This run uses the ASAP7 PDK with modified .lib files. The gates' delay, capacitance and power values were changed, so the results differ from those of the original ASAP7. The other PDK files (.lef, .gds, wire RC) are unchanged.

**src/rtl/count_capture.sv**
```systemverilog
`timescale 1ns/1ps
`default_nettype none
// ============================================================================
// Module   : count_capture
// Purpose  : Timestamp capture stage. Synchronises an asynchronous event
//            input, detects its rising edge, latches the free-running count
//            and queues the timestamp in a small FWFT FIFO that is read out
//            over a valid/ready handshake. A sticky flag records drops.
// Revision : 1.0 - initial release
// ============================================================================
module count_capture #(
  parameter int DEPTH = 4,
  parameter int AW    = 2
) (
  input  logic          clk,
  input  logic          rstn,
  input  logic [31:0]   cnt_in,
  input  logic          evt_in,
  output logic [31:0]   ts_data,
  output logic          ts_valid,
  input  logic          ts_ready,
  output logic [AW:0]   level,
  output logic          ovf,
  input  logic          ovf_clr
);

  localparam logic [AW:0] c_ptr_one = {{AW{1'b0}}, 1'b1};

  // Three-flop chain: two stages for metastability, third for edge history
  logic          r_s1;
  logic          r_s2;
  logic          r_s3;

  // Storage and pointers; pointers carry one extra wrap bit
  logic [31:0]   r_mem [DEPTH];
  logic [AW:0]   r_wp;
  logic [AW:0]   r_rp;
  logic          r_ovf;

  logic          w_evt_p;
  logic          w_empty;
  logic          w_full;
  logic          w_pop;
  logic          w_push;
  logic          w_drop;

  assign w_evt_p = r_s2 & ~r_s3;
  assign w_empty = (r_wp == r_rp);
  assign w_full  = (r_wp[AW-1:0] == r_rp[AW-1:0]) & (r_wp[AW] != r_rp[AW]);

  // A pop only happens on a visible head, so an entry written this cycle
  // can never be consumed before ts_valid has been presented for it.
  assign w_pop   = ~w_empty & ts_ready;

  // When full, a simultaneous pop frees the slot the new entry takes.
  assign w_push  = w_evt_p & (~w_full | w_pop);
  assign w_drop  = w_evt_p & w_full & ~w_pop;

  // Synchroniser and edge-history shift register
  always_ff @(posedge clk) begin
    if (!rstn) begin
      r_s1 <= 1'b0;
      r_s2 <= 1'b0;
      r_s3 <= 1'b0;
    end else begin
      r_s1 <= evt_in;
      r_s2 <= r_s1;
      r_s3 <= r_s2;
    end
  end

  // Write/read pointer advance on push/pop
  always_ff @(posedge clk) begin
    if (!rstn) begin
      r_wp <= '0;
      r_rp <= '0;
    end else begin
      if (w_push) begin
        r_wp <= r_wp + c_ptr_one;
      end
      if (w_pop) begin
        r_rp <= r_rp + c_ptr_one;
      end
    end
  end

  // Timestamp storage; contents need no reset since the pointers gate use
  always_ff @(posedge clk) begin
    if (w_push && rstn) begin
      r_mem[r_wp[AW-1:0]] <= cnt_in;
    end
  end

  // Sticky overflow flag; a new drop takes priority over a clear request
  always_ff @(posedge clk) begin
    if (!rstn) begin
      r_ovf <= 1'b0;
    end else if (w_drop) begin
      r_ovf <= 1'b1;
    end else if (ovf_clr) begin
      r_ovf <= 1'b0;
    end
  end

  assign ts_valid = ~w_empty;
  assign ts_data  = w_empty ? 32'd0 : r_mem[r_rp[AW-1:0]];
  assign level    = r_wp - r_rp;
  assign ovf      = r_ovf;

endmodule
`default_nettype wire

```
**config.mk**
```make
export PLATFORM = asap7
export DESIGN_NAME = count_capture
export DESIGN_NICKNAME = d
export VERILOG_FILES = /design/src/rtl/count_capture.sv
export SDC_FILE = /design/constraint.sdc
export NUM_CORES = 1
export LEC_CHECK = 0
export ABC_CLOCK_PERIOD_IN_PS = 360
export BC_NLDM_LIB_FILES = /design/modified/asap7sc7p5t_AO_RVT_FF_nldm_211120.lib /design/modified/asap7sc7p5t_INVBUF_RVT_FF_nldm_220122.lib /design/modified/asap7sc7p5t_OA_RVT_FF_nldm_211120.lib /design/modified/asap7sc7p5t_SIMPLE_RVT_FF_nldm_211120.lib /design/modified/asap7sc7p5t_SEQ_RVT_FF_nldm_220123.lib
export BUFFER_PORTS_ARGS = -buffer_cell BUFx2_ASAP7_75t_R
export CAP_MARGIN = 20
export CELL_PAD_IN_SITES_DETAIL_PLACEMENT = 1
export CELL_PAD_IN_SITES_GLOBAL_PLACEMENT = 1
export CORE_ASPECT_RATIO = 2
export CORE_UTILIZATION = 51
export CORNER = BC
export CTS_CLUSTER_DIAMETER = 8
export DETAILED_ROUTE_END_ITERATION = 8
export HOLD_SLACK_MARGIN = 8.0
export PLACE_DENSITY = 0.9
export REMOVE_ABC_BUFFERS = 1
export SKIP_LAST_GASP = 1
export SLEW_MARGIN = 0
export SYNTH_ARGS = -nofsm -noshare
export SYNTH_HDL_FRONTEND = slang
export SYNTH_SLANG_ARGS = --single-unit
```
**constraint.sdc**
```tcl
# times in ps, capacitances in fF
create_clock -name clk -period 360 [get_ports clk]
set_input_delay 72 -clock clk [delete_from_list [all_inputs] [get_ports clk]]
set_output_delay 72 -clock clk [all_outputs]
set_load 5 [all_outputs]
```
**asap7_excerpts/config.mk**
```make
# Some lines of asap7/config.mk
# A value set with ?= is a default, which the design's own settings replace.
export DONT_USE_CELLS          = *x1p*_ASAP7* *xp*_ASAP7*
export DONT_USE_CELLS          += SDF* ICG*
export PLACE_DENSITY ?= 0.60
export MIN_ROUTING_LAYER       ?= M2
export MIN_CLK_ROUTING_LAYER   ?= M4
export MAX_ROUTING_LAYER       ?= M7
```
**asap7_excerpts/tech.lef**
```lef
# Some lines of asap7/lef/asap7_tech_1x_201209.lef
LAYER M2
  TYPE ROUTING ;
  DIRECTION HORIZONTAL ;
  WIDTH 0.018 ;
  PITCH 0.045 0.036 ;
END M2
LAYER M3
  TYPE ROUTING ;
  DIRECTION VERTICAL ;
  PITCH 0.036 ;
  WIDTH 0.018 ;
END M3
LAYER M4
  TYPE ROUTING ;
  DIRECTION HORIZONTAL ;
  PITCH 0.048 ;
  WIDTH 0.024 ;
END M4
LAYER M5
  TYPE ROUTING ;
  DIRECTION VERTICAL ;
  PITCH 0.048 ;
  WIDTH 0.024 ;
END M5
LAYER M6
  TYPE ROUTING ;
  DIRECTION HORIZONTAL ;
  PITCH 0.064 ;
  WIDTH 0.032 ;
END M6
LAYER M7
  TYPE ROUTING ;
  DIRECTION VERTICAL ;
  PITCH 0.064 ;
  WIDTH 0.032 ;
  TYPE ROUTING ;
  DIRECTION VERTICAL ;
END M7
# Some lines of asap7/lef/asap7sc7p5t_28_R_1x_220121a.lef
SITE asap7sc7p5t
  CLASS CORE ;
  SIZE 0.054 BY 0.270 ;
END asap7sc7p5t
```
**asap7_excerpts/setRC.tcl**
```tcl
# Some lines of asap7/setRC.tcl
# Resistance in kohm and capacitance in fF, per um of wire. Final timing uses extracted values instead.
set_layer_rc -layer M2 -resistance 4.62311E-02 -capacitance 1.84542E-01
set_layer_rc -layer M3 -resistance 3.63251E-02 -capacitance 1.53955E-01
set_layer_rc -layer M4 -resistance 2.03083E-02 -capacitance 1.89434E-01
set_layer_rc -layer M5 -resistance 1.93005E-02 -capacitance 1.71593E-01
set_layer_rc -layer M6 -resistance 1.18619E-02 -capacitance 1.76146E-01
set_layer_rc -layer M7 -resistance 1.25311E-02 -capacitance 1.47030E-01
set_wire_rc -signal -resistance 3.23151E-02 -capacitance 1.73323E-01
set_wire_rc -clock -resistance 5.13971E-02 -capacitance 1.44549E-01
```
**asap7_excerpts/modified/cells.lib**
```liberty
/* modified .lib: these are not the original PDK's values */
/* Excerpt of the modified library that the flow read. It holds, for a selection of cell families,
   the type with the most instances after synthesis (run 1). It also covers part of the worst setup
   path after layout (run 1). Some of that path's arcs have their delay table, with only the index
   points near the path's slews and loads. Further tables are examples, with their first few index
   points only. All files have the units and conditions of the first. Other cells, attributes and
   tables are omitted. */
/* /design/modified/asap7sc7p5t_AO_RVT_FF_nldm_211120.lib (modified) */
library (asap7sc7p5t_AO_RVT_FF_nldm_211120) {
  delay_model : table_lookup;
  capacitive_load_unit (1,ff);
  leakage_power_unit : "1pW";
  time_unit : "1ps";
  voltage_unit : "1V";
  nom_voltage : 0.77;
  lu_table_template (delay_template_7x7_x1) {
    variable_1 : input_net_transition;
    variable_2 : total_output_net_capacitance;
  }
  cell (AO21x1_ASAP7_75t_R) {
    area : 0.08748;
    leakage_power () {
      value : 74.6337;
    }
    pin (Y) {
      direction : output;
      function : "(A1 * A2) + (B)";
      timing () {
        related_pin : "A1";
        timing_sense : positive_unate;
        timing_type : combinational;
        cell_rise (delay_template_7x7_x1) {
          index_1 ("5, 10");
          index_2 ("0.72, 1.44");
          values ( \
            "15.5049, 18.3653", \
            "16.6089, 19.4739" \
          );
        }
      }
    }
    pin (A1) {
      direction : input;
      capacitance : 0.81221;
      rise_capacitance : 0.81221;
      fall_capacitance : 0.801192;
    }
    pin (A2) {
      direction : input;
      capacitance : 0.830767;
      rise_capacitance : 0.830767;
      fall_capacitance : 0.830541;
    }
    pin (B) {
      direction : input;
      capacitance : 0.831147;
      rise_capacitance : 0.821132;
      fall_capacitance : 0.831147;
    }
  }
}
/* /design/modified/asap7sc7p5t_INVBUF_RVT_FF_nldm_220122.lib (modified) */
library (asap7sc7p5t_INVBUF_RVT_FF_nldm_211120) {
  lu_table_template (delay_template_7x7_x1) {
    variable_1 : input_net_transition;
    variable_2 : total_output_net_capacitance;
  }
  cell (BUFx12f_ASAP7_75t_R) {
    area : 0.26244;
    pin (Y) {
      direction : output;
      function : "A";
      timing () {
        related_pin : "A";
        timing_sense : positive_unate;
        timing_type : combinational;
        cell_fall (delay_template_7x7_x1) {
          index_1 ("20, 40");
          index_2 ("46.08, 92.16");
          values ( \
            "32.933, 45.005", \
            "38.638, 50.8011" \
          );
        }
      }
    }
    pin (A) {
      direction : input;
      capacitance : 2.39361;
      rise_capacitance : 2.39361;
      fall_capacitance : 2.38916;
    }
  }
  cell (BUFx2_ASAP7_75t_R) {
    area : 0.0729;
    leakage_power () {
      value : 67.8433;
    }
    pin (Y) {
      direction : output;
      function : "A";
      timing () {
        related_pin : "A";
        timing_sense : positive_unate;
        timing_type : combinational;
        cell_fall (delay_template_7x7_x1) {
          index_1 ("5, 10, 20");
          index_2 ("1.44, 2.88, 5.76, 11.52");
          values ( \
            "16.476, 19.1948, 23.8878, 32.4265", \
            "18.4906, 21.2115, 25.8685, 34.4046", \
            "22.3351, 25.0667, 29.727, 38.2112" \
          );
        }
      }
    }
    pin (A) {
      direction : input;
      capacitance : 0.530879;
      rise_capacitance : 0.530879;
      fall_capacitance : 0.53057;
    }
  }
  cell (INVx1_ASAP7_75t_R) {
    area : 0.04374;
    leakage_power () {
      value : 30.6592;
    }
    pin (Y) {
      direction : output;
      function : "!A";
      timing () {
        related_pin : "A";
        timing_sense : negative_unate;
        timing_type : combinational;
        cell_rise (delay_template_7x7_x1) {
          index_1 ("5, 10, 20");
          index_2 ("0.72, 1.44, 2.88");
          values ( \
            "4.01549, 5.54232, 8.53211", \
            "5.15819, 6.84248, 9.8188", \
            "6.77535, 9.01259, 12.538" \
          );
        }
      }
    }
    pin (A) {
      direction : input;
      capacitance : 0.683716;
      rise_capacitance : 0.683678;
      fall_capacitance : 0.683716;
    }
  }
}
/* /design/modified/asap7sc7p5t_OA_RVT_FF_nldm_211120.lib (modified) */
library (asap7sc7p5t_OA_RVT_FF_nldm_211120) {
  lu_table_template (delay_template_7x7_x1) {
    variable_1 : input_net_transition;
    variable_2 : total_output_net_capacitance;
  }
  power_lut_template (power_template_7x7_x1) {
    variable_1 : input_transition_time;
    variable_2 : total_output_net_capacitance;
  }
  cell (OA211x2_ASAP7_75t_R) {
    area : 0.11664;
    pin (Y) {
      direction : output;
      function : "(A1 * B * C) + (A2 * B * C)";
      timing () {
        related_pin : "A2";
        timing_sense : positive_unate;
        timing_type : combinational;
        cell_fall (delay_template_7x7_x1) {
          index_1 ("80, 160, 320");
          index_2 ("1.44, 2.88");
          values ( \
            "43.5186, 46.6569", \
            "56.5433, 59.9715", \
            "75.7646, 79.5584" \
          );
        }
      }
    }
    pin (A1) {
      direction : input;
      capacitance : 0.503284;
      rise_capacitance : 0.499074;
      fall_capacitance : 0.503284;
    }
    pin (A2) {
      direction : input;
      capacitance : 0.53049;
      rise_capacitance : 0.530162;
      fall_capacitance : 0.53049;
    }
    pin (B) {
      direction : input;
      capacitance : 0.406426;
      rise_capacitance : 0.406426;
      fall_capacitance : 0.400171;
    }
    pin (C) {
      direction : input;
      capacitance : 0.415953;
      rise_capacitance : 0.415953;
      fall_capacitance : 0.408402;
    }
  }
  cell (OA21x2_ASAP7_75t_R) {
    area : 0.10206;
    leakage_power () {
      value : 178.773;
    }
    pin (Y) {
      direction : output;
      function : "(A1 * B) + (A2 * B)";
      internal_power () {
        related_pin : "B";
        when : "(!A1 * A2)";
        rise_power (power_template_7x7_x1) {
          index_1 ("5, 10, 20");
          index_2 ("1.44, 2.88");
          values ( \
            "0.165825, 0.173499", \
            "0.161319, 0.168484", \
            "0.157687, 0.162814" \
          );
        }
      }
    }
    pin (A1) {
      direction : input;
      capacitance : 0.575072;
      rise_capacitance : 0.567412;
      fall_capacitance : 0.575072;
    }
    pin (A2) {
      direction : input;
      capacitance : 0.603096;
      rise_capacitance : 0.603096;
      fall_capacitance : 0.603032;
    }
    pin (B) {
      direction : input;
      capacitance : 0.591779;
      rise_capacitance : 0.591779;
      fall_capacitance : 0.585204;
    }
  }
}
/* /design/modified/asap7sc7p5t_SIMPLE_RVT_FF_nldm_211120.lib (modified) */
library (asap7sc7p5t_SIMPLE_RVT_FF_nldm_250407) {
  lu_table_template (delay_template_7x7) {
    variable_1 : input_net_transition;
    variable_2 : total_output_net_capacitance;
  }
  power_lut_template (power_template_7x7) {
    variable_1 : input_transition_time;
    variable_2 : total_output_net_capacitance;
  }
  cell (AND3x1_ASAP7_75t_R) {
    area : 0.08748;
    cell_leakage_power : 52.2307;
    leakage_power () {
      value : 52.2307;
    }
    pin (Y) {
      direction : output;
      function : "(A * B * C)";
      timing () {
        related_pin : "A";
        timing_sense : positive_unate;
        timing_type : combinational;
        cell_rise (delay_template_7x7) {
          index_1 ("5, 10, 20");
          index_2 ("0.72, 1.44");
          values ( \
            "13.9499, 16.2171", \
            "15.062, 17.3167", \
            "17.2665, 19.533" \
          );
        }
      }
    }
    pin (A) {
      direction : input;
      capacitance : 0.849319;
      rise_capacitance : 0.848149;
      fall_capacitance : 0.849319;
    }
    pin (B) {
      direction : input;
      capacitance : 0.796181;
      rise_capacitance : 0.796181;
      fall_capacitance : 0.781659;
    }
    pin (C) {
      direction : input;
      capacitance : 0.839042;
      rise_capacitance : 0.839042;
      fall_capacitance : 0.823521;
    }
  }
  cell (FAx1_ASAP7_75t_R) {
    area : 0.20412;
    cell_leakage_power : 151.247;
    leakage_power () {
      value : 151.247;
    }
    pin (CON) {
      direction : output;
      function : "(!A * !B) + (!A * !CI) + (!B * !CI)";
      timing () {
        related_pin : "A";
        timing_sense : negative_unate;
        timing_type : combinational;
        cell_rise (delay_template_7x7) {
          index_1 ("5, 10, 20");
          index_2 ("0.72, 1.44");
          values ( \
            "11.0964, 14.0825", \
            "12.1663, 15.1625", \
            "14.1235, 17.1195" \
          );
        }
      }
    }
    pin (SN) {
      direction : output;
      function : "(A * B * !CI) + (A * !B * CI) + (!A * B * CI) + (!A * !B * !CI)";
    }
    pin (A) {
      direction : input;
      capacitance : 2.00241;
      rise_capacitance : 2.00241;
      fall_capacitance : 2.00057;
    }
    pin (B) {
      direction : input;
      capacitance : 2.19714;
      rise_capacitance : 2.19394;
      fall_capacitance : 2.19714;
    }
    pin (CI) {
      direction : input;
      capacitance : 1.61826;
      rise_capacitance : 1.61606;
      fall_capacitance : 1.61826;
    }
  }
  cell (NAND2x1_ASAP7_75t_R) {
    area : 0.08748;
    cell_leakage_power : 56.9578;
    leakage_power () {
      value : 56.9578;
    }
    pin (Y) {
      direction : output;
      function : "(!A) + (!B)";
      timing () {
        related_pin : "A";
        timing_sense : negative_unate;
        timing_type : combinational;
        cell_rise (delay_template_7x7) {
          index_1 ("5, 10");
          index_2 ("0.72, 1.44, 2.88");
          values ( \
            "7.59984, 9.56206, 13.3763", \
            "9.2061, 11.18, 15.0203" \
          );
        }
      }
      internal_power () {
        related_pin : "B";
        rise_power (power_template_7x7) {
          index_1 ("5, 10, 20");
          index_2 ("0.72, 1.44, 2.88");
          values ( \
            "0.271942, 0.29732, 0.320541", \
            "0.248027, 0.270045, 0.295656", \
            "0.239572, 0.252744, 0.270416" \
          );
        }
      }
    }
    pin (A) {
      direction : input;
      capacitance : 1.34872;
      rise_capacitance : 1.34872;
      fall_capacitance : 1.30664;
    }
    pin (B) {
      direction : input;
      capacitance : 1.35069;
      rise_capacitance : 1.34868;
      fall_capacitance : 1.35069;
    }
  }
  cell (NOR2x1_ASAP7_75t_R) {
    area : 0.08748;
    cell_leakage_power : 36.2396;
    leakage_power () {
      value : 36.2396;
    }
    pin (Y) {
      direction : output;
      function : "(!A * !B)";
      timing () {
        related_pin : "A";
        timing_sense : negative_unate;
        timing_type : combinational;
        cell_rise (delay_template_7x7) {
          index_1 ("5, 10");
          index_2 ("0.72, 1.44");
          values ( \
            "7.34494, 9.38989", \
            "8.66425, 10.7745" \
          );
        }
      }
    }
    pin (A) {
      direction : input;
      capacitance : 0.980496;
      rise_capacitance : 0.947475;
      fall_capacitance : 0.980496;
    }
    pin (B) {
      direction : input;
      capacitance : 0.993771;
      rise_capacitance : 0.993771;
      fall_capacitance : 0.992007;
    }
  }
  cell (OR3x1_ASAP7_75t_R) {
    area : 0.08748;
    cell_leakage_power : 109.21;
    leakage_power () {
      value : 109.21;
    }
    pin (Y) {
      direction : output;
      function : "(A) + (B) + (C)";
      timing () {
        related_pin : "A";
        timing_sense : positive_unate;
        timing_type : combinational;
        cell_rise (delay_template_7x7) {
          index_1 ("5, 10");
          index_2 ("0.72, 1.44, 2.88");
          values ( \
            "9.68596, 11.7041, 15.4868", \
            "11.0504, 13.0711, 16.8611" \
          );
        }
      }
    }
    pin (A) {
      direction : input;
      capacitance : 0.85634;
      rise_capacitance : 0.85634;
      fall_capacitance : 0.854732;
    }
    pin (B) {
      direction : input;
      capacitance : 0.803275;
      rise_capacitance : 0.787913;
      fall_capacitance : 0.803275;
    }
    pin (C) {
      direction : input;
      capacitance : 0.846611;
      rise_capacitance : 0.829444;
      fall_capacitance : 0.846611;
    }
  }
  cell (XNOR2x2_ASAP7_75t_R) {
    area : 0.16038;
    cell_leakage_power : 134.298;
    leakage_power () {
      value : 134.298;
    }
    pin (Y) {
      direction : output;
      function : "(A * B) + (!A * !B)";
      timing () {
        related_pin : "A";
        timing_sense : non_unate;
        timing_type : combinational;
        cell_rise (delay_template_7x7) {
          index_1 ("5, 10");
          index_2 ("1.44, 2.88");
          values ( \
            "25.0897, 27.8333", \
            "26.4877, 29.2378" \
          );
        }
      }
    }
    pin (A) {
      direction : input;
      capacitance : 1.28787;
      rise_capacitance : 1.28024;
      fall_capacitance : 1.28787;
    }
    pin (B) {
      direction : input;
      capacitance : 1.20706;
      rise_capacitance : 1.20706;
      fall_capacitance : 1.09268;
    }
  }
}
/* /design/modified/asap7sc7p5t_SEQ_RVT_FF_nldm_220123.lib (modified) */
library (asap7sc7p5t_SEQ_RVT_FF_nldm_220123) {
  lu_table_template (delay_template_7x7) {
    variable_1 : input_net_transition;
    variable_2 : total_output_net_capacitance;
  }
  power_lut_template (passive_power_template_7x1) {
    variable_1 : input_transition_time;
  }
  cell (DFFHQNx1_ASAP7_75t_R) {
    area : 0.2916;
    leakage_power () {
      value : 171.796;
    }
    pin (QN) {
      direction : output;
      function : "IQN";
    }
    pin (CLK) {
      direction : input;
      capacitance : 0.53245;
      rise_capacitance : 0.527798;
      fall_capacitance : 0.53245;
      internal_power () {
        when : "(!D * !QN)";
        fall_power (passive_power_template_7x1) {
          index_1 ("5, 10, 20");
          values ( \
            "0.715339, 0.709565, 0.704426" \
          );
        }
      }
    }
    pin (D) {
      direction : input;
      capacitance : 0.633777;
      rise_capacitance : 0.633777;
      fall_capacitance : 0.631641;
    }
    ff (IQN,IQNN) {
      clocked_on : "CLK";
      next_state : "!D";
    }
  }
  cell (DFFHQNx3_ASAP7_75t_R) {
    area : 0.32076;
    pin (QN) {
      direction : output;
      function : "IQN";
      timing () {
        related_pin : "CLK";
        timing_sense : non_unate;
        timing_type : rising_edge;
        cell_fall (delay_template_7x7) {
          index_1 ("5, 10, 20");
          index_2 ("5.76, 11.52");
          values ( \
            "65.4326, 75.4513", \
            "67.2941, 77.3148", \
            "70.5928, 80.6152" \
          );
        }
      }
    }
    pin (CLK) {
      direction : input;
      capacitance : 0.532617;
      rise_capacitance : 0.528372;
      fall_capacitance : 0.532617;
    }
    pin (D) {
      direction : input;
      capacitance : 0.634074;
      rise_capacitance : 0.634074;
      fall_capacitance : 0.631906;
    }
    ff (IQN,IQNN) {
      clocked_on : "CLK";
      next_state : "!D";
    }
  }
}
```
# results with the modified .lib
* Cells and area after synthesis (run 1), for the excerpt's cell types
** Instances and area
- DFFHQNx1 :: count 140, total area 40.824 µm²
- INVx1 :: count 107, total area 4.680 µm²
- OA21x2 :: count 98, total area 10.002 µm²
- NAND2x1 :: count 68, total area 5.949 µm²
- OR3x1 :: count 67, total area 5.861 µm²
- OA211x2 :: count 64, total area 7.465 µm²
- BUFx2 :: count 46, total area 3.353 µm²
- AO21x1 :: count 37, total area 3.237 µm²
- AND3x1 :: count 36, total area 3.149 µm²
- BUFx12f :: count 5, total area 1.312 µm²
- XNOR2x2 :: count 3, total area 0.481 µm²
- NOR2x1 :: count 2, total area 0.175 µm²
- FAx1 :: count 1, total area 0.204 µm²
- types not in the excerpt (17) :: count 102, total area 11.197 µm²
- all cells :: count 776, total area 97.890 µm²

* Cell delays on the worst setup path of the routed design (run 1)
Loads are pin plus wire capacitance. Wire resistance can move a delay away from a plain table lookup.
** Launch
- Kind :: register -> output
- Launch clock arrival :: 74.4 ps
** Arcs
- DFFHQNx3 :: arc CLK->QN, edge in and out rise->fall, input wire delay 0.0 ps, input transition 14.7 ps, fanout 4, load capacitance 6.46 fF, cell delay 70.0 ps
- BUFx12f :: arc A->Y, edge in and out fall->fall, input wire delay 0.2 ps, input transition 34.9 ps, fanout 54, load capacitance 59.29 fF, cell delay 30.4 ps
- OA211x2 :: arc A2->Y, edge in and out fall->fall, input wire delay 29.0 ps, input transition 97.5 ps, fanout 1, load capacitance 0.99 fF, cell delay 45.3 ps
- OA21x2 :: arc A2->Y, edge in and out fall->fall, input wire delay 0.1 ps, input transition 12.1 ps, fanout 1, load capacitance 0.88 fF, cell delay 19.2 ps
- BUFx2 :: arc A->Y, edge in and out fall->fall, input wire delay 0.1 ps, input transition 7.1 ps, fanout 1, load capacitance 5.19 fF, cell delay 23.5 ps
** At the end point
- Data arrival time :: 292.8 ps
- Required time :: 288.0 ps
- Setup slack :: -4.8 ps

# results with the modified .lib
==> impl_metrics.ini, run 1 <==
[clocking]
cts_root_buffer = BUFx4
clk_latency_ps = 76
cts_tree = built
cts_max_path_buffers = 2
cts_buffers = 17
cts.clk_slew.worst_paths_ps = 16
clock-sinks = 140
htreeDepth = 4

[layout]
postLayoutCoreUtil_pct = 58.36
drive_above_1_share_pct = 41.42
multi_input_area_um2 = 46.45
nets = 870
area_delta_synth_final_pct = 12.65
finalNonFillerCells = 989
fill_cells = 1379
fin_area_um2 = 110.3
diodes = 0
ff_latch_area_um2 = 40.91

[timing]
holdWs_ps = 11.33
rsz0062_at_grt = yes
worst_slew_pin_slew_ps = 121.0
fmax_ghz = 2.741
skew_ps = 4.432
maxSlewViolCount = 0
hold_violations = 0
relSlewSlack_pct = 62.19
layout_setup_ws_ps = -4.817
post-route-period-util_pct = 101.3
min_period_ps = 364.8
setup_violations = 5

[setup_path]
crit_required_ps = 288
crit_type = register to output pin
cp_max_fo = 54
endpoint_kind = output pin
worstSetupStartpointType = register
crit_arrival_ps = 293

[job]
cap_violations = 0

[drt]
via_per_inst = 7.087
ant_nets = 0
vias = 7009
wirelength_mm = 2.148
wl_per_cell_um = 2.172
drt_first_pass_iters = 4
drc = 0
drt_iter0_markers = 127

[placed_design]
hpwl_mm = 1.356
gp_congestion = 0.5341
io_buffers = 73
place_area_um2 = 103.8
place_inst = 947

[pwr]
vdd_ir_drop_max_mv = 4.435
p_per_area_mw_per_mm2 = 14350
power.leakage_nw = 77.86

[min_path]
hold_path.class = input port to register

[floorplan]
coreArea_um2 = 189.0
num_rows = 72
start_util_pct = 51.81
die_x_um = 11.80
die_area_um2 = 254.7
ioPinCount = 74
die_h_um = 21.59

[global_route]
grt.total_usage_pct = 10.23
grt_pass1_wl_mm = 3.325
overflow = 0
grt_start_max_net_pins = 75
grt_pass1_vias = 6749

[synth]
netlist_instances = 776
ys_seq_elements = 140
syn_area_per_cell_um2 = 0.1261
syn_area_um2 = 97.89
ys_types = 30
synth_warnings = 1
yosys-top-cells-area = DFFHQNx1 42%, OA21x2 10%, OA211x2 7.6%
synth_seq_area_share_pct = 41.70
synth_top_area_share_pct = 41.70
synth_top_area_cell = DFFHQNx1

[status]
violations = negative setup slack
outcome = finished, violations left
[layout by cell type (no fill, tap or decap), types with 4 or more instances in the layout]
master	synthesis	final
BUFx3	15	22
NAND2x2	0	4
OA21x2	98	98
INVx1	107	107
NAND2x1	68	64
INVx4	0	4
BUFx2	46	76
AO21x1	37	37
AOI21x1	34	34
AO21x2	28	28
OR3x1	67	67
DFFHQNx2	0	4
AND2x2	6	6
DFFHQNx1	140	135
BUFx10	0	17
OA211x2	64	64
AND3x1	36	36
[what timing repair did]
action,4_1_cts,5_1_grt
hold endpoints to repair,1,0
pin swaps,0,26
hold buffers,1,0
setup buffers,0,7
setup endpoints to repair,28,32
cloned,0,2
gates resized for setup,3,9
[cells in the mapped netlist]
library cell  count
AO21x2           28
BUFx3            15
OR3x1            67
FAx1              1
AND5x1            2
AND3x1           36
AO21x1           37
NOR2x1            2
BUFx6f            1
OAI21x1           2
DFFHQNx1        140
NAND2x1          68
INVx1           107
XNOR2x1           1
OA211x2          64
BUFx2            46
OR4x1             1
OAI22x1           1
OR5x1             2
INVx2             1
AOI21x1          34
OR4x2             1
AND4x1            1
XOR2x2            2
XNOR2x2           3
OA21x2           98
AOI211x1          3
BUFx12f           5
AND2x2            6
NOR2x2            1
[flip-flops by register name, indices dropped and copies added (netlist names), named ones only]
signal and count:
r_mem 128, r_rp 3, r_wp 3, ovf 1, r_s1 1, r_s2 1, r_s3 1
[worst paths after layout]
check | startpoint | to | slack, ps | depth (start not counted)
max | register | ts_data[24] | -5 | 4
min | ovf_clr | ovf$_SDFFE_PN0P_ | 11 | 3
max reg2reg | r_wp[2]$_SDFFE_PN0P_ | r_mem[0][23]$_DFFE_PP_ | 75 | 4
min reg2reg | r_s1$_SDFF_PN0_ | r_s2$_SDFF_PN0_ | 43 | 1
[routing by layer]
layer,vias to the layer above,global-route usage (%),wire [um]
M7,-,0,0
M6,0,0,0
M5,0,2.660,45
M4,48,2.743,171
M3,314,22.66,1161
M2,3918,21.31,770
M1,2729,-,-
[kinds of logic after synthesis]
logic type / synth area share (%)
compound gates: 29.04
simple gates: 16.95
xor+xnor: 0.9979
fa+ha+maj: 0.2085
buf+inv: 11.10
flops: 41.70
[layout make-up]
cell class,instances,share of cell area (%)
Tap cell,144,3.808
Sequential cell,140,37.10
Clock inverter,13,1.045
Clock buffer,19,3.187
Inverter,108,4.297
Multi-Input combinational cell,461,42.13
Timing Repair Buffer,104,8.436
[through the flow]
| step | total power, mW | TNS, ps | setup slack [ps] |
|---|---|---|---|
| global placement | 1.154 | 0 | 81.05 |
| finish | 1.582 | -15.65 | -4.817 |
| detailed placement | 1.163 | 0 | 76.94 |
| global route | 1.626 | -5.931 | -2.053 |
| CTS | 1.580 | 0 | 1.093 |
| floorplan | 1.104 | -14131 | -241.5 |
[where the power goes]
| group | leakage, nW | total (mW) | internal, mW | switching [mW] |
|---|---|---|---|---|
| sequential | 25.4 | 0.779 | 0.702 | 0.0768 |
| clock | 3.38 | 0.431 | 0.172 | 0.259 |
| combinational | 49.1 | 0.373 | 0.186 | 0.186 |
| total | 77.9 | 1.58 | 1.06 | 0.522 |
[critical path, cell delays in order, from the launching register on]
cell      delay (ps)
DFFHQNx3          70
BUFx12f           30
OA211x2           45
OA21x2            19
BUFx2             24
(Power assumes the default switching activity.)
==> run 2, diff against run 1 <==
--- a/config.mk
+++ b/config.mk
@@ -11,7 +11,6 @@
 export CAP_MARGIN = 20
 export CELL_PAD_IN_SITES_DETAIL_PLACEMENT = 1
 export CELL_PAD_IN_SITES_GLOBAL_PLACEMENT = 1
-export CORE_ASPECT_RATIO = 2
 export CORE_UTILIZATION = 51
 export CORNER = BC
 export CTS_CLUSTER_DIAMETER = 8
# results with the modified .lib
==> impl_metrics.ini, run 2 (synthesis gave the netlist of run 1 again) <==
[global_route]
overflow = 0
grt_pass1_vias = 7119
grt_pass1_wl_mm = 3.491
grt_start_max_net_pins = 38
grt.total_usage_pct = 10.97

[pwr]
p_sw_mw = 0.5072
power_frac_comb_pct = 23.6
swShare_pct = 32.24
p_per_area_mw_per_mm2 = 14560
p_int_mw = 1.066
total_power_mw = 1.573
power.leakage_nw = 75.94
vdd_ir_drop_max_mv = 3.519
seqPwrFrac_pct = 49.4
power_frac_clock_pct = 27.0

[layout]
drive_above_1_share_pct = 40.95
largest_register_ffs = 128
fill_cells = 1377
final_cell_mix = 135 x DFFHQNx1, 107 x INVx1, 98 x OA21x2
nets = 870
layout_commonest_cell = DFFHQNx1
diodes = 0
area_delta_synth_final_pct = 10.37
finalNonFillerCells = 947

[setup_path]
reg2reg_to = r_mem[1][11]$_DFFE_PP_
cpMaxStageDelayCell = DFFHQNx3
path_cells = BUFx10, OA211x2, OA21x2, BUFx2
cp_max_fo = 36
worstSetupStartpointType = register
critical_path.top_delay_family = flip-flops
reg2reg_slack_ps = 63
endpoint_kind = output pin
crit_type = register to output pin
critPathBufInv = 2
crit_arrival_ps = 289
worstRegToRegCells = 6
cpPeakStageDelay_ps = 73
crit_required_ps = 288
r2r_start = r_wp[1]$_SDFFE_PN0P_

[clocking]
cts_tree = built
cts_buffers = 17
clk_latency_ps = 76
clock-sinks = 140
cts_root_buffer = BUFx4
cts_max_path_buffers = 2
htreeDepth = 4
cts.clk_slew.worst_paths_ps = 15

[drt]
ant_nets = 0
wirelength_mm = 2.225
drt_first_pass_iters = 4
via_per_inst = 7.561
vias = 7160
drt_iter0_markers = 174
wl_per_cell_um = 2.350
drc = 0

[min_path]
whs_endpoint = ovf$_SDFFE_PN0P_
min_from = ovf_clr
hold_path.class = input port to register
holdPathStages = 3

[floorplan]
die_x_um = 15.85
num_rows = 51
die_area_um2 = 251.3
die_h_um = 15.85
coreArea_um2 = 190.4
ioPinCount = 74
start_util_pct = 51.42

[status]
outcome = finished, violations left
violations = negative setup slack

[timing]
worst_slew_pin_slew_ps = 168.8
skew_ps = 4.713
maxSlewViolCount = 0
rsz0062_at_grt = yes
fmax_ghz = 2.768
setup-tns-final_ps = -2.067
relSlewSlack_pct = 47.25
min_period_ps = 361.3
post-route-period-util_pct = 100.4
hold_violations = 0
layout_setup_ws_ps = -1.305
setup_violations = 2

[placed_design]
gp_congestion = 0.5556
io_buffers = 73
place_inst = 903
hpwl_mm = 1.350

[job]
cap_violations = 0
[run 2: cell count changes in the layout (fill, tap and decap cells not counted), sizes merged]
cell  delta
BUF      +3
INV      -3
[run 2: repair_timing]
item                                    4_1_cts  5_1_grt
gates cloned                                  0        0
endpoints found under the setup margin       31       32
hold endpoints to repair                      1        0
hold buffers                                  1        0
setup buffers                                 2        9
pin swaps                                     0        0
gates resized for setup                       5        2
[run 2: through the flow]
stage,hold slack [ps],cell area (um2),util [%],setup WS [ps]
after floorplan,38.38,91.77,-,-241.5
after global placement,38.71,102.1,53.65,74.39
after detailed placement,40.99,102.1,53.65,71.24
after CTS,11.62,107.2,56.33,0.6299
after global routing,11.37,108.0,56.76,-1.601
final,12.83,108.0,56.76,-1.305
[run 2: per-layer routing]
| layer | up-vias | part of all wire [%] | wire length [um] | track usage (%) |
|---|---|---|---|---|
| M1 | 2729 | - | - | - |
| M2 | 3991 | 37 | 825 | 24.70 |
| M3 | 381 | 51 | 1133 | 22.79 |
| M4 | 59 | 9.3 | 206 | 3.005 |
| M5 | 0 | 2.7 | 60 | 2.842 |
| M6 | 0 | 0 | 0 | 0 |
| M7 | - | 0 | 0 | 0 |
[run 2: how the worst max path moves through the flow]
stage                       end  cells after the start                 start
CTS                 ts_data[12]                      5  r_rp[1]$_SDFFE_PN0P_
floorplan            ts_data[0]                      2              register
finish              ts_data[20]                      4              register
global route        ts_data[20]                      4              register
detailed placement  ts_data[20]                      4              register
global placement    ts_data[20]                      4              register
[run 2: tightest hold or removal path: cells and delay by family]
kind / cells / cell delay (ps)
AOI/OAI and AO/OA: 1 / 6
and+or+nand+nor: 1 / 12
buffers and inverters: 1 / 13
[run 2: area by class of cell]
type                            count  area [um2]  share of cell area, %
Tap cell                          102       2.974                  2.753
Clock buffer                       22       3.951                  3.657
Sequential cell                   140       40.91                  37.87
Multi-Input combinational cell    461       46.22                  42.78
Clock inverter                     10      0.7582                 0.7018
Inverter                          108       4.739                  4.386
Timing Repair Buffer              104       8.486                  7.854
[run 2: power by group through the flow]
stage,logic (mW),clock network [mW],registers (mW)
after global routing,0.388,0.445,0.783
after detailed placement,0.366,0,0.796
after floorplan,0.308,0,0.796
after global placement,0.358,0,0.794
after CTS,0.371,0.427,0.778
final,0.371,0.425,0.778
==> run 3, diff against run 2 <==
--- a/config.mk
+++ b/config.mk
@@ -5,6 +5,7 @@
 export SDC_FILE = /design/constraint.sdc
 export NUM_CORES = 1
 export LEC_CHECK = 0
+export ABC_AREA = 1
 export ABC_CLOCK_PERIOD_IN_PS = 360
 export BC_NLDM_LIB_FILES = /design/modified/asap7sc7p5t_AO_RVT_FF_nldm_211120.lib /design/modified/asap7sc7p5t_INVBUF_RVT_FF_nldm_220122.lib /design/modified/asap7sc7p5t_OA_RVT_FF_nldm_211120.lib /design/modified/asap7sc7p5t_SIMPLE_RVT_FF_nldm_211120.lib /design/modified/asap7sc7p5t_SEQ_RVT_FF_nldm_220123.lib
 export BUFFER_PORTS_ARGS = -buffer_cell BUFx2_ASAP7_75t_R
@@ -18,6 +19,7 @@
 export HOLD_SLACK_MARGIN = 8.0
 export PLACE_DENSITY = 0.9
 export REMOVE_ABC_BUFFERS = 1
+export SKIP_CTS_REPAIR_TIMING = 1
 export SKIP_LAST_GASP = 1
 export SLEW_MARGIN = 0
 export SYNTH_ARGS = -nofsm -noshare
# results with the modified .lib
==> impl_metrics.ini, run 3 <==
[layout]
fill_cells = 1660
diodes = 0
area_delta_synth_final_pct = 5.494
largest_register_ffs = 128
multi_input_area_um2 = 61.24
layout_commonest_cell = NAND2x1
nets = 1051
final_cell_mix = 286 x NAND2x1, 146 x INVx1, 136 x OAI21x1, 136 x DFFHQNx1, 96 x OA21x2
fin_area_um2 = 125.4
ff_latch_area_um2 = 40.90
drive_above_1_share_pct = 29.34

[floorplan]
die_x_um = 17.27
die_h_um = 17.27
die_area_um2 = 298.1
start_util_pct = 51.63
ioPinCount = 74
num_rows = 56
coreArea_um2 = 230.2

[setup_path]
endpoint_kind = output pin
worstSetupStartpointType = register
cpPeakStageDelay_ps = 70
cpMaxStageDelayCell = DFFHQNx3
crit_required_ps = 288
r2r_start = r_rp[2]$_SDFFE_PN0P_
crit_type = register to output pin
critical_path.top_delay_family = flip-flops
cp_max_fo = 41
crit_arrival_ps = 285
path_cells = BUFx16f, OA211x2, OA21x2, BUFx2
critPathBufInv = 2

[timing]
worst_slew_pin_slew_ps = 135.3
maxSlewViolCount = 0
fmax_ghz = 2.799
holdWs_ps = 14.76
skew_ps = 4.446
setup_violations = 0
post-route-period-util_pct = 99.26
hold_violations = 0
min_period_ps = 357.3
relSlewSlack_pct = 57.73

[drt]
via_per_inst = 7.002
drt_first_pass_iters = 4
ant_nets = 0
drt_iter0_markers = 99
vias = 7968
drc = 0
wirelength_mm = 2.363
wl_per_cell_um = 2.076

[clocking]
clock-sinks = 140
cts_root_buffer = BUFx4
clk_latency_ps = 75
cts_buffers = 17
cts_tree = built
cts.clk_slew.worst_paths_ps = 16
cts_max_path_buffers = 2
htreeDepth = 4

[status]
outcome = finished, final reports clean

[global_route]
grt_pass1_wl_mm = 3.788
grt_pass1_vias = 7669
overflow = 0
grt.total_usage_pct = 9.857
grt_start_max_net_pins = 82

[min_path]
hold_path.class = input port to register
min_from = cnt_in[28]

[placed_design]
io_buffers = 73
gp_congestion = 0.5546
place_area_um2 = 119.9
hpwl_mm = 1.491

[synth]
ys_seq_elements = 140
async_flop_share_pct = 0
synth_common_cells = 287 x NAND2x1, 148 x INVx1, 140 x DFFHQNx1, 136 x OAI21x1, 96 x OA21x2
synth_top_area_share_pct = 34.34
syn_area_um2 = 118.9
ys.flop_type = DFFHQNx1
yosys-top-cells-area = DFFHQNx1 34%, NAND2x1 21%, OAI21x1 13%
netlist_instances = 985
synth_seq_area_share_pct = 34.34
post-synth-top-count-cell = NAND2x1
synth_top_area_cell = DFFHQNx1
ys_types = 26
synth_warnings = 1
syn_area_per_cell_um2 = 0.1207

[pwr]
vdd_ir_drop_max_mv = 3.334
power.leakage_nw = 89.63
p_per_area_mw_per_mm2 = 13200

[job]
cap_violations = 0
run 3: final timing paths:
| kind | endpoint | slack [ps] | cells past startpoint |
|---|---|---|---|
| max | ts_data[12] | 3 | 4 |
| min reg2reg | r_s2$_SDFF_PN0_ | 39 | 1 |
| max reg2reg | r_mem[2][27]$_DFFE_PP_ | 93 | 9 |
| min | r_mem[3][28]$_DFFE_PP_ | 15 | 3 |
run 3: area by class of cell:
cell class / instances / area share (%)
repair buffers: 106 / 7.068
flip-flops and latches: 140 / 32.61
inverters: 148 / 5.185
well taps: 112 / 2.604
multi-input cells: 600 / 48.83
clock buffers: 25 / 3.325
clock inverters: 7 / 0.3836
run 3: cell families after synthesis:
family                     synth area share (%)
and+or+nand+nor                           25.80
adders and majority gates                0.1717
buffers and inverters                     14.20
DFF                                       34.34
xor gates and xnor gates                 0.5396
AOI/OAI and AO/OA                         24.94
run 3: per-stage QoR:
stage | std cells | setup TNS [ps] | utilization [%] | worst slack [ps] | total power, mW
6_report | 1138 | 0 | 54.47 | 2.667 | 1.655
5_1_grt | 1138 | -7.121 | 54.47 | -2.095 | 1.708
4_1_cts | 1132 | -869.1 | 54.08 | -37.03 | 1.658
2_1_floorplan | 888 | -10869 | - | -222.7 | 1.184
3_3_place_gp | 1100 | 0 | 52.06 | 51.33 | 1.245
3_5_place_dp | 1100 | 0 | 52.06 | 44.98 | 1.253
run 3: routing by layer:
metal / routed length (um) / track usage (%) / up-vias
M5: 63 / 2.709 / 0
M4: 184 / 2.201 / 65
M1: - / - / 3077
M3: 1182 / 20.21 / 381
M2: 932 / 22.85 / 4445
M7: 0 / 0 / -
M6: 0 / 0 / 0
run 3: power by group:
| group | internal (mW) | total, mW | switching [mW] | leakage, nW |
|---|---|---|---|---|
| Sequential | 0.697 | 0.732 | 0.0342 | 26.2 |
| Combinational | 0.191 | 0.508 | 0.318 | 60.2 |
| Clock | 0.182 | 0.415 | 0.233 | 3.23 |
run 3: tightest hold or removal path, delay by kind of cell:
| kind | cells | cell delay (ps) |
|---|---|---|
| buffers and inverters | 1 | 19 |
| and+or+nand+nor | 2 | 18 |
